**config.mk**
```make
export PLATFORM = asap7
export DESIGN_NAME = prog_loader
export DESIGN_NICKNAME = d
export VERILOG_FILES = /design/src/rtl/prog_loader.sv
export SDC_FILE = /design/constraint.sdc
export NUM_CORES = 1
export LEC_CHECK = 0
export BUFFER_PORTS_ARGS = -buffer_cell BUFx2_ASAP7_75t_R
export CELL_PAD_IN_SITES_DETAIL_PLACEMENT = 0
export CELL_PAD_IN_SITES_GLOBAL_PLACEMENT = 1
export CORE_UTILIZATION = 40
export CORNER = BC
export CTS_CLUSTER_SIZE = 12
export DETAILED_ROUTE_END_ITERATION = 7
export GPL_TIMING_DRIVEN = 0
export PLACE_DENSITY_LB_ADDON = 0.1
export SLEW_MARGIN = 10
export SYNTH_ARGS = -nofsm -noshare
export SYNTH_HDL_FRONTEND = slang
export SYNTH_SLANG_ARGS = --single-unit
```
**constraint.sdc**
```tcl
# times in ps, capacitances in fF
create_clock -name clk -period 820 [get_ports clk]
set_input_delay 41 -clock clk [delete_from_list [all_inputs] [get_ports clk]]
set_output_delay 41 -clock clk [all_outputs]
set_load 2 [all_outputs]
```
**src/rtl/prog_loader.sv**
```systemverilog
// Boot loader: parses SYNC/LEN/payload/CSUM frames into program memory and releases core reset on a good checksum.
// All outputs are registered; mem_we pulses one cycle after each payload accept; in_ready drops only once loading is done.
module prog_loader #(
  parameter int unsigned ADDR_W    = 8,
  parameter logic [7:0]  SYNC_BYTE = 8'hA5,
  parameter int unsigned TIMEOUT   = 1000
) (
  input  logic              clk,
  input  logic              rst,
  input  logic [7:0]        in_data,
  input  logic              in_valid,
  output logic              in_ready,
  output logic [ADDR_W-1:0] mem_addr,
  output logic [7:0]        mem_data,
  output logic              mem_we,
  output logic              core_rst,
  output logic              done,
  output logic              err
);

  localparam int unsigned TW = (TIMEOUT > 2) ? $clog2(TIMEOUT) : 1;

  typedef enum logic [2:0] {
    S_IDLE, S_LEN, S_DATA, S_CSUM, S_DONE, S_ERR
  } state_e;

  state_e            state_q, state_d;
  logic [7:0]        count_q, count_d;
  logic [7:0]        sum_q, sum_d;
  logic [7:0]        len_q, len_d;
  logic [TW-1:0]     timer_q, timer_d;
  logic              in_ready_q, in_ready_d;
  logic [ADDR_W-1:0] mem_addr_q, mem_addr_d;
  logic [7:0]        mem_data_q, mem_data_d;
  logic              mem_we_q, mem_we_d;
  logic              core_rst_q, core_rst_d;
  logic              done_q, done_d;
  logic              err_q, err_d;

  logic       accept;
  logic       in_frame;
  logic       tmo;
  logic [7:0] count_inc;
  logic [7:0] csum_chk;

  assign accept    = in_valid && in_ready_q;
  assign in_frame  = (state_q == S_LEN) || (state_q == S_DATA) || (state_q == S_CSUM);
  assign tmo       = (timer_q == TW'(TIMEOUT - 1));
  assign count_inc = count_q + 8'd1;
  assign csum_chk  = sum_q + in_data;

  always_ff @(posedge clk or posedge rst) begin
    if (rst) begin
      state_q    <= S_IDLE;
      count_q    <= '0;
      sum_q      <= '0;
      len_q      <= '0;
      timer_q    <= '0;
      in_ready_q <= 1'b1;
      mem_addr_q <= '0;
      mem_data_q <= '0;
      mem_we_q   <= 1'b0;
      core_rst_q <= 1'b1;
      done_q     <= 1'b0;
      err_q      <= 1'b0;
    end else begin
      state_q    <= state_d;
      count_q    <= count_d;
      sum_q      <= sum_d;
      len_q      <= len_d;
      timer_q    <= timer_d;
      in_ready_q <= in_ready_d;
      mem_addr_q <= mem_addr_d;
      mem_data_q <= mem_data_d;
      mem_we_q   <= mem_we_d;
      core_rst_q <= core_rst_d;
      done_q     <= done_d;
      err_q      <= err_d;
    end
  end

  // An accept always beats a timeout expiring on the same edge.
  always_comb begin
    state_d = state_q;
    case (state_q)
      S_IDLE, S_ERR: if (accept && in_data == SYNC_BYTE) state_d = S_LEN;
      S_LEN: begin
        if (accept)   state_d = (in_data == 8'd0) ? S_CSUM : S_DATA;
        else if (tmo) state_d = S_ERR;
      end
      S_DATA: begin
        if (accept) begin
          if (count_inc == len_q) state_d = S_CSUM;
        end else if (tmo) begin
          state_d = S_ERR;
        end
      end
      S_CSUM: begin
        if (accept)   state_d = (csum_chk == 8'd0) ? S_DONE : S_ERR;
        else if (tmo) state_d = S_ERR;
      end
      S_DONE:  state_d = S_DONE;
      default: state_d = S_IDLE;
    endcase
  end

  always_comb begin
    count_d    = count_q;
    sum_d      = sum_q;
    len_d      = len_q;
    timer_d    = '0;
    mem_addr_d = mem_addr_q;
    mem_data_d = mem_data_q;
    mem_we_d   = 1'b0;

    if (in_frame && !accept && !tmo) timer_d = timer_q + TW'(1);

    if (accept && state_q == S_LEN) begin
      sum_d   = in_data;
      count_d = '0;
      len_d   = in_data;
    end
    if (accept && state_q == S_DATA) begin
      sum_d      = csum_chk;
      count_d    = count_inc;
      mem_addr_d = ADDR_W'(count_q);
      mem_data_d = in_data;
      mem_we_d   = 1'b1;
    end
    // Aborted frame: partial progress is dropped; memory writes already issued stay.
    if (in_frame && state_d == S_ERR) begin
      count_d = '0;
      sum_d   = '0;
    end

    in_ready_d = (state_d != S_DONE);
    done_d     = (state_d == S_DONE);
    core_rst_d = (state_d != S_DONE);
    err_d      = (state_d == S_ERR);
  end

  assign in_ready = in_ready_q;
  assign mem_addr = mem_addr_q;
  assign mem_data = mem_data_q;
  assign mem_we   = mem_we_q;
  assign core_rst = core_rst_q;
  assign done     = done_q;
  assign err      = err_q;

endmodule

```
After elaboration in Yosys (flattened, before gate mapping)

Cells that the tools add are included.

Flip-flop bits (word level): 57
Input bits: 11
Output and inout port bits: 21
Word-level logic and storage cells: 58

Add/sub/neg operators: 3
Equality and inequality tests: 11
Multiplexer cells: 17
Reduce and logical (&&, ||, !) cells: 16

Operators by type and width:

| operator                                       | count |
|---|---|
| 2-to-1 mux 8 bit                               | 6 |
| 2-to-1 mux 3 bit                               | 6 |
| zero test 8 bit                                | 2 |
| case mux 3 bit (5 select lines)                | 1 |
| == test 3 bit (second input constant)          | 4 |
| adder 10 x 1 -> 10 bit (second input constant) | 1 |
| == test 10 bit (second input constant)         | 1 |
| 2-to-1 mux 10 bit                              | 1 |
| adder 8 x 1 -> 8 bit (second input constant)   | 1 |
| adder 8 bit                                    | 1 |
| == test 8 bit                                  | 1 |
| == test 8 bit (second input constant)          | 1 |
| logical AND 1 bit                              | 7 |
| == test 3 x 2 -> 1 bit (second input constant) | 2 |
| == test 3 x 1 -> 1 bit (second input constant) | 1 |
| zero test 3 bit                                | 1 |
| 2-to-1 mux 1 bit                               | 3 |
| != test 3 bit (second input constant)          | 1 |
| nonzero test 3 bit                             | 1 |
| zero test 1 bit                                | 2 |
| logical OR 1 bit                               | 2 |
| OR reduction 2 bit                             | 1 |

Longest topological paths before layout

Word-level depth: 8
Mapped depth: 12
Gate-level depth less buffers: 12

Worst setup path after synthesis

OpenSTA, ideal clock, no wires.

Path kind: flip-flop to flip-flop
From: register state_q[2]
To: register sum_q[7]
Setup time: 5.9 ps
Arrival time: 265.7 ps
Data required time: 814.1 ps
Slack: 548.4 ps
Stages on the path, launching flop included: 10
Path buffers: 1
Period minus slack after synthesis: 271.6 ps
Cell sequence: DFFASRHQNx1 > INVx1 > OR5x1 > BUFx2 > OR4x1 > OR5x1 > AO21x2 > AND2x4 > AND2x4 > AO222x2

Word-level cells in the longest chain between the ends: 6
Elaborated cells between the ends (all ways): 23
Those cells by class: eq/ne (6); mux (9); reduce/logical (8)

RTL lines:

| what                                                                    | RTL line | RTL |
|---|---|---|
| start, declared                                                         | 27       | `state_e state_q, state_d;` |
| start signal, assigned                                                  | 67       | `state_q <= state_d;` |
| == test 3 bit, or another cell as far along                             | 85       | `case (state_q)` |
| OR reduction 2 bit, or another cell as far along                        | 85       |  |
| case mux 3 bit (5 select lines)                                         | 85       |  |
| == test 3 bit                                                           | 131      | `if (in_frame && state_d == S_ERR) begin` |
| logical AND 1 bit                                                       | 131      |  |
| nonzero test 3 bit (no line) / 2-to-1 mux 8 bit (equally long branches) | n/a      |  |
| end signal, assigned                                                    | 69       | `sum_q <= sum_d;` |
| end, declared                                                           | 29       | `logic [7:0] sum_q, sum_d;` |

Several ways; a longest one is shown, not always the timed one.
A chain may end at the register's enable or synchronous reset.

Worst setup path after layout

Same ends and word-level chain as after synthesis.

==> impl_metrics.tcl <==
set metrics [dict create \
    dieArea_sq_um 181 \
    status "complete, no violations" \
    diodes 0 \
    dp_slack_ps 521 \
    final_hold_viol_count 0 \
    nFillCells 700 \
    ys_types 42 \
    htree_levels 3 \
    crit_required_ps 862 \
    worstSetupEndpointType "flop" \
    ys.flop_type "DFFASRHQNx1" \
    first_global_vias 3267 \
    critPathMaxStageDelay_ps 57 \
    cts_root_buf "BUFx4" \
    first_iter_violations 41 \
    maxSlewViolCount 0 \
    wirelength_um 1030 \
    crit_chain "INVx1 -> OR5x1 -> BUFx2 -> OR4x1 -> OR5x1 -> AO21x2 -> AND2x4 -> AND2x4 -> AO222x2" \
    criticalPathCategory "reg -> reg" \
    ys_ff_latch 57 \
    irDropWorstVdd_v 0.00186 \
    startpoint "state_q[2]" \
    yosysTopAreaCell "DFFASRHQNx1" \
    io_buffers 28 \
    grt_max_degree 35 \
    syn_avg_cell_area_sq_um 0.141 \
    num-nets-final 478 \
    rsz0062_at_grt "false" \
    whs_ps 6.98 \
    path_delay_family "simple AND/OR/NAND/NOR gates" \
    worstRegToRegCells 9 \
    cts-buffers-inserted 9 \
    grt_use_total 0.0732 \
    cp_slowest_cell "DFFASRHQNx1" \
    reg2reg_slack_ps 514 \
    synth.most_common_cell "DFFASRHQNx1" \
    initial_core_util 0.405 \
    worst-path-buf-inv 2 \
    viasPerCell 6.50 \
    timing.rr.end "sum_q[7]" \
    utilization 0.478 \
    post-dp-hpwl_um 752 \
    layout-drive-gt1-share 0.416 \
    rows 42 \
    drc 0 \
    pwr_density_cell_mw_per_mm2 8300 \
    cts_setup_buffers 0 \
    clk_latency_ps 47 \
    finalSetupTns_ps 0 \
    cts_tree "built" \
    min_period_ps 306 \
    yosys-top-cells-area "DFFASRHQNx1, OA21x2, XNOR2x2" \
    crit_arrival_ps 347 \
    grt_pass1_wl_um 1620 \
    wl_per_cell_um 1.85 \
    grt.overflow.total 0 \
    die_w_um 13.4 \
    worst_slack_ps 514 \
    yosysWarnings 1 \
    ys_seq_area_frac 0.413 \
    maxCapViolations 0 \
    io_pins 32 \
    ctsHoldBuffers 0 \
    first_pass_iters 3 \
    clock_skew_ps 2.57 \
    clkSlewWorstSetupHoldPaths_ps 15 \
    syn_to_final_growth_pct 18.0 \
    post-route-period-util 0.373 \
    cp-start-kind "flop" \
    syn_area_sq_um 52.3 \
    die_h_um 13.4 \
    clock-sinks 57 \
    hold_class "in -> async" \
    syn_inst 370 \
    vias 3610 \
    clk_path_buf_depth 2 \
    postRouteAntennaNets 0 \
    setup_violations 0 \
    r2r_start "state_q[2]" \
    synth_top_area_share 0.413 \
    post_cts_resized 0 \
    relSlewSlack 0.719 \
    worstMarginPinSlew_ps 89.8 \
    gp_congestion 0.547 \
    leakage_nw 34.2 \
    synthTopCellsByCount "DFFASRHQNx1, INVx1, OA21x2, NAND2x1" \
    coreArea_sq_um 129 \
    cp_max_fo 10 \
    fmax_ghz 3.27 \
    async_flop_share 1.00 \
]
## flip-flops by register name, indices dropped and copies added, names as in the netlist
| register | cells |
|---|---|
| timer_q | 10 |
| count_q | 8 |
| len_q | 8 |
| mem_addr | 8 |
| mem_data | 8 |
| sum_q | 8 |
| state_q | 3 |
| core_rst | 1 |
| done | 1 |
| err | 1 |
| mem_we | 1 |
## cell families after synthesis
logic type      Yosys count  share of synthesized area
simple gates            111                      0.200
compound gates           91                      0.197
buf+inv                  73                     0.0783
flops                    57                      0.413
xor+xnor                 30                     0.0925
fa+ha+maj                 7                     0.0190
other cells               1                   0.000836
## metal layers
layer	vias to the layer above	GRT usage	routed length (um)
M5	0	0.0306	31
M3	153	0.137	482
M7	-	0	0
M2	2061	0.172	446
M6	0	0	0
M1	1363	-	-
M4	33	0.0206	67
## cell type report
| cell class | count | area [sq um] | area share |
|---|---|---|---|
| tie cells | 57 | 2.49 | 0.0404 |
| clock inverters | 2 | 0.175 | 0.00283 |
| repair buffers | 29 | 2.36 | 0.0383 |
| well taps | 84 | 2.45 | 0.0397 |
| plain buffers | 24 | 1.95 | 0.0316 |
| clock buffers | 14 | 1.97 | 0.0319 |
| inverters | 49 | 2.16 | 0.0350 |
| flip-flops and latches | 57 | 21.6 | 0.350 |
| multi-input cells | 239 | 26.6 | 0.430 |
## worst reg2reg max path, stage by stage, from the launching register on
cell and delay (ps):
DFFASRHQNx1 57, INVx1 25, OR5x1 37, BUFx2 24, OR4x1 29, OR5x1 37, AO21x2 27, AND2x4 18
AND2x4 17, AO222x2 30
## cell usage in the layout (no fill, tap or decap), types with 6 or more instances in the layout
master        n
AND2x2       18
AND3x1       12
AO21x1       16
BUFx2        46
BUFx4         9
DFFASRHQNx1  57
INVx1        48
MAJx2         6
NAND2x1      29
OA211x2       7
OA21x2       36
OAI21x1      11
OR2x2        18
OR3x1        10
OR5x1         6
TIEHIx1      57
XNOR2x2      18
XOR2x2       10
## power breakdown
| part | internal, mW | switching (mW) |
|---|---|---|
| Clock | 0.0630 | 0.0417 |
| Sequential | 0.134 | 0.0193 |
| Combinational | 0.140 | 0.115 |
## stage by stage
stage / power [mW] / std cells / cell area, sq um
global placement: 0.410 / 538 / 59.3
CTS: 0.515 / 555 / 61.7
finish: 0.513 / 555 / 61.7
global route: 0.531 / 555 / 61.7
floorplan: 0.372 / 426 / 54.8
detailed placement: 0.411 / 539 / 59.6
## worst max-delay path by stage
stage          cells past startpoint  slack [ps]        to
6_report                           9         514  sum_q[7]
5_1_grt                            9         507  sum_q[7]
4_1_cts                            9         517  sum_q[7]
3_5_place_dp                       9         521  sum_q[7]
3_3_place_gp                       9         520  sum_q[7]
2_1_floorplan                      9         548  sum_q[7]
(Power assumes the default switching activity.)
